**config.mk**
```make
export PLATFORM = asap7
export DESIGN_NAME = sio_mem_engine
export DESIGN_NICKNAME = d
export VERILOG_FILES = /design/src/rtl/sio_mem_engine.sv
export SDC_FILE = /design/constraint.sdc
export NUM_CORES = 1
export LEC_CHECK = 0
export ABC_AREA = 1
export BUFFER_PORTS_ARGS = -buffer_cell BUFx2_ASAP7_75t_R
export CORE_ASPECT_RATIO = 2
export CORE_MARGIN = 1.5
export CORE_UTILIZATION = 63
export CORNER = BC
export CTS_BUF_LIST = BUFx8_ASAP7_75t_R BUFx16f_ASAP7_75t_R
export DETAILED_ROUTE_END_ITERATION = 10
export GPL_TIMING_DRIVEN = 0
export PLACE_DENSITY = 0.83
export SLEW_MARGIN = 10
export SYNTH_ARGS = -nofsm -noshare
export SYNTH_HDL_FRONTEND = slang
export SYNTH_SLANG_ARGS = --single-unit
```
**constraint.sdc**
```tcl
# times in ps, capacitances in fF
create_clock -name mclk -period 1180 [get_ports mclk]
set_input_delay 177 -clock mclk [delete_from_list [all_inputs] [get_ports mclk]]
set_output_delay 177 -clock mclk [all_outputs]
set_load 2 [all_outputs]
```
**src/rtl/sio_mem_engine.sv**
```systemverilog
// sio_mem_engine: serial packet engine between a byte/flag UART and an SRAM client port.
// Build option: define SIO_MEM_CHECKSUM_EN to append a mod-256 data checksum to read replies.
`timescale 1ns/1ps
module sio_mem_engine #(
  parameter int ADDR_BYTES = 3,
  parameter int WR_WAIT    = 1,
  localparam int ADDR_W    = 8*ADDR_BYTES-4
) (
  input  logic              mclk,
  input  logic              reset,
  input  logic              tx_ready,
  output logic [7:0]        tx_data,
  output logic              tx_data_strobe,
  output logic              tx_flag,
  input  logic [7:0]        rx_data,
  input  logic              rx_data_strobe,
  input  logic              rx_flag,
  output logic              mem_begin_wr,
  output logic              mem_begin_rd,
  input  logic              mem_finish,
  output logic [ADDR_W-1:0] mem_addr,
  output logic [7:0]        mem_data_wr,
  input  logic [7:0]        mem_data_rd,
  output logic              overrun
);

  typedef enum logic [2:0] {RX_ERROR, RX_CMD, RX_ADDR, RX_CNT_HI, RX_CNT_LO, RX_DATA} rx_state_t;
`ifdef SIO_MEM_CHECKSUM_EN
  typedef enum logic [2:0] {TX_IDLE, TX_FLAG, TX_CMD, TX_ADDR, TX_DATA, TX_SUM} tx_state_t;
`else
  typedef enum logic [2:0] {TX_IDLE, TX_FLAG, TX_CMD, TX_ADDR, TX_DATA} tx_state_t;
`endif
  typedef enum logic [1:0] {MEM_IDLE, MEM_READ, MEM_WRITE} mem_state_t;

  localparam logic [3:0] CMD_WRITE  = 4'd1;
  localparam logic [3:0] CMD_READ_N = 4'd5;

  // ---------------- RX: header parse ----------------
  rx_state_t         rx_state_q, rx_state_d;
  logic [3:0]        rx_cmd_q, rx_cmd_d;
  logic [1:0]        rx_cnt_q, rx_cnt_d;
  logic [ADDR_W-1:0] hdr_addr_q, hdr_addr_d;
  logic [7:0]        cnt_hi_q, cnt_hi_d;
  logic              hdr_stb;
  logic [16:0]       hdr_len;
  logic              wr_byte;

  always_comb begin
    rx_state_d = rx_state_q;
    rx_cmd_d   = rx_cmd_q;
    rx_cnt_d   = rx_cnt_q;
    hdr_addr_d = hdr_addr_q;
    cnt_hi_d   = cnt_hi_q;
    hdr_stb    = 1'b0;
    wr_byte    = 1'b0;
    if (rx_flag) begin
      rx_state_d = RX_CMD;
    end else if (rx_data_strobe) begin
      case (rx_state_q)
        RX_CMD: begin
          rx_cmd_d   = rx_data[7:4];
          hdr_addr_d = ADDR_W'(rx_data[3:0]);
          rx_cnt_d   = 2'(ADDR_BYTES-1);
          rx_state_d = RX_ADDR;
        end
        RX_ADDR: begin
          // Address builds MSB first by shifting each byte in at the bottom.
          hdr_addr_d = {hdr_addr_q[ADDR_W-9:0], rx_data};
          rx_cnt_d   = rx_cnt_q - 2'd1;
          if (rx_cnt_q == 2'd1) begin
            if (rx_cmd_q == CMD_READ_N) begin
              rx_state_d = RX_CNT_HI;
            end else begin
              hdr_stb    = 1'b1;
              rx_state_d = RX_DATA;
            end
          end
        end
        RX_CNT_HI: begin
          cnt_hi_d   = rx_data;
          rx_state_d = RX_CNT_LO;
        end
        RX_CNT_LO: begin
          hdr_stb    = 1'b1;
          rx_state_d = RX_DATA;
        end
        RX_DATA: wr_byte = (rx_cmd_q == CMD_WRITE);
        default: ;
      endcase
    end
    case (rx_cmd_q)
      4'd2:    hdr_len = 17'd16;
      4'd3:    hdr_len = 17'd1024;
      4'd4:    hdr_len = 17'd65536;
      4'd5:    hdr_len = {1'b0, cnt_hi_q, rx_data} + 17'd1;
      default: hdr_len = '0;
    endcase
  end

  // ---------------- TX: reply sequencer ----------------
  // tx_flag / tx_data_strobe are one-cycle pulses; a new pulse is issued only when tx_ready
  // is high and no pulse was issued in the previous cycle.
  tx_state_t         tx_state_q, tx_state_d;
  logic [3:0]        tx_cmd_q, tx_cmd_d;
  logic [ADDR_W-1:0] tx_sr_q, tx_sr_d;
  logic [1:0]        tx_cnt_q, tx_cnt_d;
  logic [16:0]       tx_len_q, tx_len_d;
  logic [7:0]        tx_data_q, tx_data_d;
  logic              tx_data_strobe_q, tx_data_strobe_d;
  logic              tx_flag_q, tx_flag_d;
`ifdef SIO_MEM_CHECKSUM_EN
  logic [7:0]        tx_sum_q, tx_sum_d;
`endif
  logic              tx_go;
  logic              pf_take;
  logic              pf_valid_q, pf_valid_d;
  logic [7:0]        pf_data_q, pf_data_d;

  always_comb begin
    tx_state_d       = tx_state_q;
    tx_cmd_d         = tx_cmd_q;
    tx_sr_d          = tx_sr_q;
    tx_cnt_d         = tx_cnt_q;
    tx_len_d         = tx_len_q;
    tx_data_d        = tx_data_q;
    tx_data_strobe_d = 1'b0;
    tx_flag_d        = 1'b0;
`ifdef SIO_MEM_CHECKSUM_EN
    tx_sum_d         = tx_sum_q;
`endif
    pf_take          = 1'b0;
    tx_go            = tx_ready && !tx_data_strobe_q && !tx_flag_q;
    if (hdr_stb) begin
      tx_state_d = TX_FLAG;
      tx_cmd_d   = rx_cmd_q;
      tx_sr_d    = hdr_addr_d;
      tx_cnt_d   = 2'(ADDR_BYTES-1);
      tx_len_d   = hdr_len;
`ifdef SIO_MEM_CHECKSUM_EN
      tx_sum_d   = '0;
`endif
    end else if (tx_go) begin
      case (tx_state_q)
        TX_FLAG: begin
          tx_flag_d  = 1'b1;
          tx_state_d = TX_CMD;
        end
        TX_CMD: begin
          tx_data_d        = {tx_cmd_q, tx_sr_q[ADDR_W-1 -: 4]};
          tx_data_strobe_d = 1'b1;
          tx_sr_d          = tx_sr_q << 4;
          tx_state_d       = TX_ADDR;
        end
        TX_ADDR: begin
          tx_data_d        = tx_sr_q[ADDR_W-1 -: 8];
          tx_data_strobe_d = 1'b1;
          tx_sr_d          = tx_sr_q << 8;
          tx_cnt_d         = tx_cnt_q - 2'd1;
          if (tx_cnt_q == 2'd1) tx_state_d = (tx_len_q == '0) ? TX_IDLE : TX_DATA;
        end
        TX_DATA: begin
          if (pf_valid_q) begin
            tx_data_d        = pf_data_q;
            tx_data_strobe_d = 1'b1;
            pf_take          = 1'b1;
            tx_len_d         = tx_len_q - 17'd1;
`ifdef SIO_MEM_CHECKSUM_EN
            tx_sum_d         = tx_sum_q + pf_data_q;
            if (tx_len_q == 17'd1) tx_state_d = TX_SUM;
`else
            if (tx_len_q == 17'd1) tx_state_d = TX_IDLE;
`endif
          end
        end
`ifdef SIO_MEM_CHECKSUM_EN
        TX_SUM: begin
          tx_data_d        = tx_sum_q;
          tx_data_strobe_d = 1'b1;
          tx_state_d       = TX_IDLE;
        end
`endif
        default: ;
      endcase
    end
  end

  // ---------------- MEM: prefetch reads and held writes ----------------
  mem_state_t        mem_state_q, mem_state_d;
  logic [3:0]        wait_q, wait_d;
  logic [ADDR_W-1:0] mem_addr_q, mem_addr_d;
  logic [ADDR_W-1:0] rd_addr_q, rd_addr_d;
  logic [ADDR_W-1:0] wr_addr_q, wr_addr_d;
  logic [ADDR_W-1:0] hold_addr_q, hold_addr_d;
  logic [7:0]        hold_data_q, hold_data_d;
  logic              hold_valid_q, hold_valid_d;
  logic [7:0]        mem_data_wr_q, mem_data_wr_d;
  logic              mem_begin_wr_q, mem_begin_wr_d;
  logic              mem_begin_rd_q, mem_begin_rd_d;
  logic [16:0]       rd_left_q, rd_left_d;
  logic              epoch_q, epoch_d;
  logic              rd_epoch_q, rd_epoch_d;
  logic              overrun_q, overrun_d;
  logic              hold_drain;

  always_comb begin
    mem_state_d    = mem_state_q;
    wait_d         = wait_q;
    mem_addr_d     = mem_addr_q;
    rd_addr_d      = rd_addr_q;
    wr_addr_d      = wr_addr_q;
    hold_addr_d    = hold_addr_q;
    hold_data_d    = hold_data_q;
    hold_valid_d   = hold_valid_q;
    mem_data_wr_d  = mem_data_wr_q;
    mem_begin_wr_d = 1'b0;
    mem_begin_rd_d = 1'b0;
    rd_left_d      = rd_left_q;
    epoch_d        = epoch_q;
    rd_epoch_d     = rd_epoch_q;
    overrun_d      = overrun_q;
    pf_valid_d     = pf_valid_q;
    pf_data_d      = pf_data_q;
    hold_drain     = 1'b0;
    case (mem_state_q)
      MEM_IDLE: begin
        if (hold_valid_q) begin
          mem_begin_wr_d = 1'b1;
          mem_addr_d     = hold_addr_q;
          mem_data_wr_d  = hold_data_q;
          hold_drain     = 1'b1;
          wait_d         = 4'(WR_WAIT);
          mem_state_d    = MEM_WRITE;
        end else if (!pf_valid_q && rd_left_q != '0 && tx_state_q == TX_DATA) begin
          mem_begin_rd_d = 1'b1;
          mem_addr_d     = rd_addr_q;
          rd_addr_d      = rd_addr_q + ADDR_W'(1);
          rd_left_d      = rd_left_q - 17'd1;
          rd_epoch_d     = epoch_q;
          mem_state_d    = MEM_READ;
        end
      end
      MEM_WRITE: begin
        wait_d = wait_q - 4'd1;
        if (wait_q == 4'd1) mem_state_d = MEM_IDLE;
      end
      MEM_READ: begin
        if (mem_finish) begin
          mem_state_d = MEM_IDLE;
          // Data for a read issued before the latest header belongs to an abandoned reply.
          if (rd_epoch_q == epoch_q) begin
            pf_valid_d = 1'b1;
            pf_data_d  = mem_data_rd;
          end
        end
      end
      default: mem_state_d = MEM_IDLE;
    endcase
    if (pf_take) pf_valid_d = 1'b0;
    if (hold_drain) hold_valid_d = 1'b0;
    // A hold register being drained this cycle can take the next byte.
    if (wr_byte) begin
      if (hold_valid_q && !hold_drain) begin
        overrun_d = 1'b1;
      end else begin
        hold_valid_d = 1'b1;
        hold_addr_d  = wr_addr_q;
        hold_data_d  = rx_data;
      end
      wr_addr_d = wr_addr_q + ADDR_W'(1);
    end
    if (hdr_stb) begin
      epoch_d    = !epoch_q;
      pf_valid_d = 1'b0;
      rd_addr_d  = hdr_addr_d;
      wr_addr_d  = hdr_addr_d;
      rd_left_d  = hdr_len;
    end
  end

  always_ff @(posedge mclk or posedge reset) begin
    if (reset) begin
      rx_state_q       <= RX_ERROR;
      rx_cmd_q         <= '0;
      rx_cnt_q         <= '0;
      hdr_addr_q       <= '0;
      cnt_hi_q         <= '0;
      tx_state_q       <= TX_IDLE;
      tx_cmd_q         <= '0;
      tx_sr_q          <= '0;
      tx_cnt_q         <= '0;
      tx_len_q         <= '0;
      tx_data_q        <= '0;
      tx_data_strobe_q <= 1'b0;
      tx_flag_q        <= 1'b0;
`ifdef SIO_MEM_CHECKSUM_EN
      tx_sum_q         <= '0;
`endif
      mem_state_q      <= MEM_IDLE;
      wait_q           <= '0;
      mem_addr_q       <= '0;
      rd_addr_q        <= '0;
      wr_addr_q        <= '0;
      hold_addr_q      <= '0;
      hold_data_q      <= '0;
      hold_valid_q     <= 1'b0;
      mem_data_wr_q    <= '0;
      mem_begin_wr_q   <= 1'b0;
      mem_begin_rd_q   <= 1'b0;
      rd_left_q        <= '0;
      epoch_q          <= 1'b0;
      rd_epoch_q       <= 1'b0;
      overrun_q        <= 1'b0;
      pf_valid_q       <= 1'b0;
      pf_data_q        <= '0;
    end else begin
      rx_state_q       <= rx_state_d;
      rx_cmd_q         <= rx_cmd_d;
      rx_cnt_q         <= rx_cnt_d;
      hdr_addr_q       <= hdr_addr_d;
      cnt_hi_q         <= cnt_hi_d;
      tx_state_q       <= tx_state_d;
      tx_cmd_q         <= tx_cmd_d;
      tx_sr_q          <= tx_sr_d;
      tx_cnt_q         <= tx_cnt_d;
      tx_len_q         <= tx_len_d;
      tx_data_q        <= tx_data_d;
      tx_data_strobe_q <= tx_data_strobe_d;
      tx_flag_q        <= tx_flag_d;
`ifdef SIO_MEM_CHECKSUM_EN
      tx_sum_q         <= tx_sum_d;
`endif
      mem_state_q      <= mem_state_d;
      wait_q           <= wait_d;
      mem_addr_q       <= mem_addr_d;
      rd_addr_q        <= rd_addr_d;
      wr_addr_q        <= wr_addr_d;
      hold_addr_q      <= hold_addr_d;
      hold_data_q      <= hold_data_d;
      hold_valid_q     <= hold_valid_d;
      mem_data_wr_q    <= mem_data_wr_d;
      mem_begin_wr_q   <= mem_begin_wr_d;
      mem_begin_rd_q   <= mem_begin_rd_d;
      rd_left_q        <= rd_left_d;
      epoch_q          <= epoch_d;
      rd_epoch_q       <= rd_epoch_d;
      overrun_q        <= overrun_d;
      pf_valid_q       <= pf_valid_d;
      pf_data_q        <= pf_data_d;
    end
  end

  assign tx_data        = tx_data_q;
  assign tx_data_strobe = tx_data_strobe_q;
  assign tx_flag        = tx_flag_q;
  assign mem_begin_wr   = mem_begin_wr_q;
  assign mem_begin_rd   = mem_begin_rd_q;
  assign mem_addr       = mem_addr_q;
  assign mem_data_wr    = mem_data_wr_q;
  assign overrun        = overrun_q;

endmodule

```
==> metrics.txt, run 1 <==
Die Ht=28.28 um; most frequent cells in the layout=DFFASRHQNx1, TIEHIx1, INVx1; DP Area=222.5 sq um; dpl ws=approximately 770 ps; Antenna diodes=0; largest family of logic cells by synthesized area=simple AND/OR/NAND/NOR gates; asr flop ratio synth=1.000; Worst Setup Slack, final=821.1 ps; Chip Width=15.64 um; vias in the first global route=between 10000 and 15000; Final ANT Viol Nets=0; Routability Congestion=about 0.59; max-cap violations=0; Layout area overhead=12.69%; setup violators final=0; CP peak stage delay=approximately 33 ps; I/O Buffers=62; worst skew pair latency=~64 ps; CTS tree=done; vias=14390; crit path DAT=~410 ps; pin count of the biggest net entering global routing=55; Final Critical Period=roughly 360 ps; fin area=roughly 230 sq um; Crit Path Category=primary input to flop; unrepaired setup endpoints after global routing=false; clk sinks=227; Adder-Cell Fraction of Synth Area=0; Pleak=121.4 nW; Final Slew Violations=0; Mapped Cells=1497; Final Hold Vio Count=0; GR Overflow Total=0; fill count=1739; Ys Warns=1; period utilization=0.3041; reg2reg start=rd_left_q[2]$_DFFE_PP0P_; Routed wire per std cell=2.373 um; total track usage=0.1279; Post-CTS Setup Inserts=0; post-synth design cell area=~200 sq um; CP bufs+invs=5; number of synthesized register bits=227; worst path required time=1227 ps; status=completed; post_cts resized=0; drt total wl=4.735 mm; CP cell instances=BUFx2 > INVx1 > NAND2x1 > NOR2x1 > INVx2 > NAND2x2 > INVx2 > NAND2x1 > AOI21x1 > INVx1 > AOI22x1; worst clock skew=around 7.2 ps; final net count=roughly 1800; Mapped Avg Cell Area=0.1345 sq um; die area=442.3 sq um; xor-xnor portion of the synthesized cell area=0.02469; dominant synthesized flop cell=DFFASRHQNx1; startpoint class of the critical path=primary input; setup TNS=0 ps; first-pass GRT wire length=just over 7 mm; largest cells by area after synthesis=DFFASRHQNx1, NOR2x1, NAND2x1, AO21x1, AOI21x1; Starting Density=0.6373; R2R setup slack=approximately 870 ps; DR DRC count=0; Hold Crit Start=tx_sr_q[2]$_DFFE_PP0P_; CTS Buf Count=12; total core area=315.9 sq um; Worst Setup End Kind=flop; family with the most delay on the worst path=buffers and inverters; Longest Clk Path Bufs=3; Worst Tran Pin Value=109.2 ps; # IOs=63; multi-input logic area=99.41 sq um; drt first pass iters=4; top cell type's share of synthesized area=0.4274; std cell rows=93; worst hold endpoint=tx_sr_q[2]$_DFFE_PP0P_; register area share after synthesis=0.4274; Reg area=approximately 86 sq um; critical path's slowest cell=INVx2; clock-pin slew on the worst setup and hold paths=16 ps; Vias per Instance=7.211; clk root buf=BUFx8; H-tree depth=1; Pwr Density=slightly above 5000 mW/mm^2; total power=1.146 mW; max frequency=2.787 GHz; share of cells above drive strength 1=0.1841; CP Max Fanout=9; distinct cell type count after synthesis=39; complex-gate fraction of the synthesized area=0.2161; post-synth top area cell=DFFASRHQNx1; Slew Limit Headroom=0.6587; DP HPWL=3.743 mm; capturing point of the worst reg2reg path=rd_left_q[1]$_DFFE_PP0P_; initial drt markers=320; post-synthesis simple-gate area fraction=0.2530; worst hold path class=flop to flop; Reg2Reg Depth=11; Hold Crit Depth=1; worst vdd ir=1.523 mV; post-cts hold buffer count=0
-- worst max path at each step --
| stage | start | to | slack (ps) | cells after the start |
|---|---|---|---|---|
| after CTS | rx_flag | tx_sr_q[14]$_DFFE_PP0P_ | 827 | 11 |
| after global placement | reset | rd_left_q[6]$_DFFE_PP0P_ | 437 | 2 |
| after detailed placement | rx_flag | tx_sr_q[14]$_DFFE_PP0P_ | 765 | 11 |
| after global routing | rx_flag | tx_sr_q[14]$_DFFE_PP0P_ | 817 | 11 |
| final | rx_flag | tx_sr_q[14]$_DFFE_PP0P_ | 821 | 11 |
| after floorplan | reset | cnt_hi_q[0]$_DFFE_PP0P_ | 572 | 1 |
-- cell usage after synthesis, types with 4 or more instances --
cell and instances:
AND4x1 10, DFFASRHQNx1 227, INVx2 4, XOR2x2 28, AND2x2 56, OR2x2 6, BUFx3 10, OA22x2 6
BUFx6f 5, AOI21x1 88, BUFx2 37, AO21x1 146, AND3x1 71, OR4x1 11, AO221x1 8, NOR2x2 5
AOI22x1 12, NAND2x1 166, NAND3x1 11, OA21x2 64, BUFx12f 7, INVx1 206, NAND2x2 9, NOR2x1 203
OAI21x1 75
-- per-stage QoR --
step	utilization	hold slack [ps]	instances
2_1_floorplan	-	36.88	1723
3_3_place_gp	0.7000	38.01	1971
3_5_place_dp	0.7042	38.37	1975
4_1_cts	0.7181	38.55	1995
5_1_grt	0.7181	39.24	1995
6_report	0.7181	38.73	1995
-- routing by layer --
layer	track usage	routed length, um
M3	0.3249	2823
M7	0.003535	15
M2	0.2260	1239
M4	0.01508	420
M5	0.04196	234
M6	0	2
-- cells by family after synthesis --
| kind of cell | count (synthesis) |
|---|---|
| AO/OA/AOI/OAI | 409 |
| XOR/XNOR | 31 |
| buffers and inverters | 274 |
| flip-flops | 227 |
| other | 1 |
| AND/OR/NAND/NOR | 555 |
-- state kept, by name, indices dropped and copies added (netlist names), 17 cells and up --
signal	flops
hdr_addr_q	20
hold_addr_q	20
mem_addr	20
rd_addr_q	20
rd_left_q	17
tx_len_q	17
tx_sr_q	20
wr_addr_q	20
-- worst register-to-register path, stage delays in order, from the launching register on --
cell,delay [ps]
DFFASRHQNx1,56
NAND2x1,26
NOR2x2,17
NAND2x2,25
NOR2x2,21
AOI21x1,27
NAND2x2,28
NAND2x2,33
BUFx12f,21
BUFx12f,20
NAND2x2,11
OAI21x1,6
-- layout make-up --
type	count	share of cell area
timing repair buffer	66	0.02558
inverter	213	0.04184
clock inverter	5	0.001414
buffer	61	0.02808
multi-input combinational	995	0.4381
sequential	227	0.3793
clock buffer	15	0.01799
tap	186	0.02391
tie	227	0.04376
-- report_power, final --
group | switching (mW) | leakage, nW | internal [mW]
clock network | 0.0996 | 4.22 | 0.0982
registers | 0.0795 | 26.4 | 0.372
logic | 0.262 | 90.8 | 0.234
total | 0.441 | 121 | 0.704
Note: power is estimated with default switching activity, not from simulation.
==> inputs of run 2 (changes only) <==
ABC_AREA = 0   (was 1)
CORE_UTILIZATION = 56   (was 63)
PLACE_DENSITY = 0.79   (was 0.83)
clock period = 310 ps   (was 1180 ps; I/O delays follow)
==> metrics.txt, run 2 <==
status=completed (unchanged); Routed wire per std cell=2.466 um (was 2.373 um); Reg area=86.05 sq um (unchanged); crit path DAT=348 ps (was 406 ps); Slew Limit Headroom=0.3591 (was 0.6587); dominant synthesized flop cell=DFFASRHQNx1 (unchanged); Vias per Instance=7.456 (was 7.211); Mapped Cells=1186 (was 1497); worst clock skew=7.050 ps (was 7.190 ps); Pleak=104.1 nW (was 121.4 nW); initial drt markers=277 (was 320); Routability Congestion=0.5924 (was 0.5858); drt total wl=4.173 mm (was 4.735 mm); Mapped Avg Cell Area=0.1506 sq um (was 0.1345 sq um); vias in the first global route=11690 (was 13160); # IOs=63 (unchanged); Ys Warns=1 (unchanged); wl on M2=1.107 mm (was 1.239 mm); Final ANT Viol Nets=0 (unchanged); std cell rows=93 (unchanged); Worst Tran Pin Value=205.1 ps (was 109.2 ps); Pwr Density=17560 mW/mm^2 (was 5050 mW/mm^2); setup violators final=0 (unchanged); DP HPWL=3.271 mm (was 3.743 mm); setup TNS=0 ps (unchanged); final net count=1522 (was 1825); most frequent cells in the layout=DFFASRHQNx1, TIEHIx1, BUFx2 (was DFFASRHQNx1, TIEHIx1, INVx1); Die Ht=28.25 um (was 28.28 um); H-tree depth=1 (unchanged); drt first pass iters=4 (unchanged); GR Overflow Total=0 (unchanged); fin util=0.6473 (was 0.7181); worst vdd ir=6.061 mV (was 1.523 mV); top post-synthesis cells by count=DFFASRHQNx1, INVx1, AO21x1 (was DFFASRHQNx1, INVx1, NOR2x1); clk root buf=BUFx8 (unchanged); worst hold path class=primary input to async pin (was flop to flop); Post-Place Cells=1662 (was 1975); DR DRC count=0 (unchanged); pin count of the biggest net entering global routing=76 (was 55); multi-input logic area=82.01 sq um (was 99.41 sq um); total track usage=0.1129 (was 0.1279); fill count=1620 (was 1739); Post-CTS Setup Inserts=0 (unchanged); I/O Buffers=61 (was 62); Worst Setup Slack, final=8.748 ps (was 821.1 ps); worst skew pair latency=64 ps (about the same); die area=441.5 sq um (was 442.3 sq um); count leader, synth=DFFASRHQNx1 (unchanged); CP Max Fanout=10 (was 9); largest cells by area after synthesis=DFFASRHQNx1, AO21x1, OA21x2, NAND2x1, AND2x2 (was DFFASRHQNx1, NOR2x1, NAND2x1, AO21x1, AOI21x1); distinct cell type count after synthesis=37 (was 39); Crit Path Category=flop to flop (was primary input to flop); total core area=315.9 sq um (unchanged); M4 wire len=363 um (was 420 um); DP Area=199.3 sq um (was 222.5 sq um); dpl ws=10.20 ps (was 765.2 ps); top cell type's share of synthesized area=0.4819 (was 0.4274); Layout area overhead=14.53% (was 12.69%); max-cap violations=0 (unchanged); Longest Clk Path Bufs=3 (unchanged); unrepaired setup endpoints after global routing=false (unchanged); worst path required time=357 ps (was 1227 ps); clk sinks=227 (unchanged); Worst Setup End Kind=flop (unchanged); first-pass GRT wire length=6.309 mm (was 7.130 mm); M3 routed WL=2.511 mm (was 2.823 mm); startpoint class of the critical path=flop (was primary input); CTS Buf Count=12 (unchanged); period utilization=0.9718; register area share after synthesis=0.4819 (was 0.4274); post-synth design cell area=178.6 sq um (was 201.3 sq um); Antenna diodes=0 (unchanged); Chip Width=15.63 um (was 15.64 um); number of synthesized register bits=227 (unchanged); fin cells=1692 (was 1995); Final Slew Violations=0 (unchanged); vias=12620 (was 14390); fin area=204.5 sq um (was 226.9 sq um); Starting Density=0.5652 (was 0.6373); share of cells above drive strength 1=0.2928 (was 0.1841); asr flop ratio synth=1.000 (unchanged); Final Critical Period=301.3 ps; R2R setup slack=9 ps (was 871 ps); CTS tree=done (unchanged); post-synth top area cell=DFFASRHQNx1 (unchanged); Final Hold Vio Count=0 (unchanged); max frequency=3.319 GHz; clock-pin slew on the worst setup and hold paths=17 ps (was 16 ps)
-- run 2: layout make-up --
type,count,share of cell area
timing repair buffer,74,0.03002
tap,186,0.02652
sequential,227,0.4208
multi-input combinational,769,0.4010
inverter,120,0.02609
clock buffer,15,0.01996
clock inverter,5,0.001640
tie,227,0.04855
buffer,69,0.02538
-- run 2: cells by family (layout without fill, tap and decap cells) --
family,count (synthesis),count (layout),synth area share
AO/OA/AOI/OAI,359,359,0.2278
XOR/XNOR,51,51,0.04581
buffers and inverters,189,283,0.05854
flip-flops,227,227,0.4819
other,1,227,0.0002450
AND/OR/NAND/NOR,359,359,0.1857
-- run 2: what timing repair did --
action	CTS	global route
hold buffers	10	0
endpoints found under the hold margin	38	0
gates resized for setup	0	1
setup endpoints to repair	0	2
-- run 2: per-stage QoR --
stage / total power, mW / hold slack [ps]
global route: 3.688 / 1.412
finish: 3.592 / 2.406
floorplan: 2.614 / 35.47
CTS: 3.592 / 1.757
global placement: 2.836 / 36.43
detailed placement: 2.851 / 36.33
-- run 2: final timing paths --
| path | startpoint | endpoint | depth (start not counted) |
|---|---|---|---|
| min reg2reg | hdr_addr_q[19]$_DFF_PP0_ | hdr_addr_q[19]$_DFF_PP0_ | 1 |
| max | rx_cmd_q[0]$_DFFE_PP0P_ | tx_sr_q[1]$_DFFE_PP0P_ | 9 |
| max in group asynchronous | reset | rd_left_q[10]$_DFFE_PP0P_ | 5 |
| min in group mclk | mem_finish | mem_state_q[0]$_DFFE_PP0P_ | 3 |
| min | reset | mem_begin_wr$_DFF_PP0_ | 3 |
| max reg2reg | rx_cmd_q[0]$_DFFE_PP0P_ | tx_sr_q[1]$_DFFE_PP0P_ | 9 |
-- run 2: critical path, cell delays in order (launching register included) --
cell	delay (ps)
DFFASRHQNx1	55
INVx1	27
AND4x1	26
BUFx2	23
OA31x2	33
BUFx2	28
BUFx2	30
BUFx3	29
NAND2x1	14
OAI21x1	11
-- run 2: per-layer routing --
layer / vias to the layer above / track usage / share of wire
M3: 873 / 0.2883 / 0.60
M6: 0 / 0 / 0
M5: 0 / 0.03654 / 0.046
M2: 7087 / 0.1999 / 0.27
M7: - / 0 / 0
M1: 4527 / - / -
M4: 129 / 0.01339 / 0.087
-- run 2: where the power goes --
part	switching, mW	internal [mW]	leakage, nW
logic	0.621	0.637	73.6
registers	0.256	1.32	26.2
clock network	0.380	0.374	4.23
==> inputs of run 3 (changes only) <==
ABC_AREA = 1   (was 0)
PLACE_DENSITY = 0.85   (was 0.79)
==> metrics.txt, run 3 (synthesis results as in run 1) <==
total core area=354.4 sq um (was 315.9 sq um); Post-Place Cells=1983 (was 1662); fill count=1819 (was 1620); I/O Buffers=62 (was 61); setup violators final=0 (unchanged); clock-pin slew on the worst setup and hold paths=19 ps (was 17 ps); initial drt markers=324 (was 277); Worst Tran Pin Value=194.3 ps (was 205.1 ps); post_cts resized=0 (unchanged); first-pass GRT wire length=7.183 mm (was 6.309 mm); critical path's slowest cell=DFFASRHQNx1 (unchanged); total track usage=0.1163 (was 0.1129); DP Area=222.2 sq um (was 199.3 sq um); Longest Clk Path Bufs=3 (unchanged); Routed wire per std cell=2.358 um (was 2.466 um); Final Hold Vio Count=3 (was 0); DP HPWL=3.683 mm (was 3.271 mm); max-cap violations=0 (unchanged); crit path DAT=349 ps (was 348 ps); Crit Path Category=flop to flop (unchanged); Reg area=86.05 sq um (unchanged); clk sinks=227 (unchanged); multi-input logic area=99.41 sq um (was 82.01 sq um); Layout area overhead=12.81% (was 14.53%); share of cells above drive strength 1=0.1870 (was 0.2928); worst skew pair latency=63 ps (was 64 ps); startpoint class of the critical path=flop (unchanged); DR DRC count=0 (unchanged); Final ANT Viol Nets=0 (unchanged); Antenna diodes=0 (unchanged); pin count of the biggest net entering global routing=79 (was 76); Worst Setup End Kind=flop (unchanged); Final Slew Violations=0 (unchanged); CP Max Fanout=10 (unchanged); R2R setup slack=6 ps (was 9 ps); # IOs=63 (unchanged); clk root buf=BUFx8 (unchanged); status=complete, but fails checks (was completed); unrepaired setup endpoints after global routing=false (unchanged); Final Critical Period=304.0 ps (was 301.3 ps); reg2reg start=rx_cmd_q[0]$_DFFE_PP0P_ (unchanged); max frequency=3.289 GHz (was 3.319 GHz); Starting Density=0.5682 (was 0.5652); CTS tree=done (unchanged); drt total wl=4.738 mm (was 4.173 mm); CP cell instances=INVx1 > NAND2x1 > NOR2x2 > OAI21x1 > NAND2x2 > INVx3 > BUFx6f > BUFx12f > OAI21x1 > AND2x2 > AOI21x1 (was INVx1 > AND4x1 > BUFx2 > OA31x2 > BUFx2 > BUFx2 > BUFx3 > NAND2x1 > OAI21x1); vias=14360 (was 12620); worst hold path class=primary input to async pin (unchanged); fin util=0.6410 (was 0.6473); Die Ht=29.81 um (was 28.25 um); Pwr Density=19280 mW/mm^2 (was 17560 mW/mm^2); Chip Width=16.41 um (was 15.63 um); worst path required time=355 ps (was 357 ps); vias in the first global route=13380 (was 11690); CP peak stage delay=62 ps (was 55 ps); most frequent cells in the layout=DFFASRHQNx1, TIEHIx1, INVx1 (was DFFASRHQNx1, TIEHIx1, BUFx2); die area=489.2 sq um (was 441.5 sq um); GR Overflow Total=0 (unchanged); fin area=227.1 sq um (was 204.5 sq um); capturing point of the worst reg2reg path=rd_addr_q[10]$_DFFE_PP0P_ (was tx_sr_q[1]$_DFFE_PP0P_); Hold Slack=-4.527 ps (was 2.406 ps); period utilization=0.9808 (was 0.9718); fin cells=2009 (was 1692); Slew Limit Headroom=0.3927 (was 0.3591); H-tree depth=1 (unchanged); CP most frequent cell=OAI21x1 (was BUFx2); drt first pass iters=4 (unchanged); Reg2Reg Depth=11 (was 9); dpl ws=1.606 ps (was 10.20 ps); Pleak=121.3 nW (was 104.1 nW); Worst Setup Slack, final=5.965 ps (was 8.748 ps); worst vdd ir=6.660 mV (was 6.061 mV); std cell rows=98 (was 93); failing checks=hold timing; CTS Buf Count=12 (unchanged); final net count=1829 (was 1522); Vias per Instance=7.146 (was 7.456); Routability Congestion=0.6082 (was 0.5924); worst clock skew=6.561 ps (was 7.050 ps)
-- run 3: per-layer routing --
layer | up-vias | routed length (um) | track usage
M1 | 5201 | - | -
M2 | 8071 | 1297 | 0.2165
M3 | 950 | 2790 | 0.2864
M4 | 131 | 418 | 0.01392
M5 | 2 | 225 | 0.03737
M6 | 2 | 0 | 0.0001281
M7 | - | 6 | 0.001247
-- run 3: worst max path at each step --
| stage | start | to | slack, ps |
|---|---|---|---|
| final | rx_cmd_q[0]$_DFFE_PP0P_ | rd_addr_q[10]$_DFFE_PP0P_ | 6 |
| after global routing | rx_cmd_q[0]$_DFFE_PP0P_ | wr_addr_q[9]$_DFFE_PP0P_ | 3 |
| after CTS | rd_left_q[2]$_DFFE_PP0P_ | rd_left_q[1]$_DFFE_PP0P_ | 3 |
| after detailed placement | rd_left_q[2]$_DFFE_PP0P_ | rd_left_q[2]$_DFFE_PP0P_ | 2 |
| after global placement | reset | rd_left_q[15]$_DFFE_PP0P_ | -37 |
| after floorplan | reset | cnt_hi_q[0]$_DFFE_PP0P_ | 53 |
-- run 3: power breakdown --
group	internal [mW]	switching, mW	leakage [nW]
logic	0.900	1.00	90.7
clock network	0.375	0.384	4.28
registers	1.42	0.301	26.4
total	2.69	1.69	121
-- run 3: repair_timing --
| item | in CTS | in global routing |
|---|---|---|
| pin swaps | 1 | 1 |
| setup buffers | 0 | 5 |
| endpoints found under the setup margin | 3 | 3 |
| hold buffers | 1 | 0 |
| hold endpoints to repair | 1 | 0 |
-- run 3: per-stage QoR --
step           hold slack (ps)  TNS (ps)  total power, mW
2_1_floorplan            36.88         0            3.334
6_report                -4.527         0            4.378
5_1_grt                 0.8027         0            4.496
3_5_place_dp             38.33         0            3.609
3_3_place_gp             38.08     -4135            3.586
4_1_cts                 0.4093         0            4.353
-- run 3: layout make-up --
class / count / area share
inverter: 213 / 0.04192
multi-input combinational: 995 / 0.4377
sequential: 227 / 0.3789
clock inverter: 5 / 0.001669
tap: 196 / 0.02516
buffer: 61 / 0.02805
tie: 227 / 0.04372
clock buffer: 15 / 0.01797
timing repair buffer: 70 / 0.02497
-- run 3: critical path: cells and delay by family (launching register included) --
| kind | cells | cell delay [ps] |
|---|---|---|
| buffers and inverters | 4 | 72 |
| DFF | 1 | 62 |
| AOI/OAI and AO/OA | 3 | 60 |
| and+or+nand+nor | 4 | 81 |
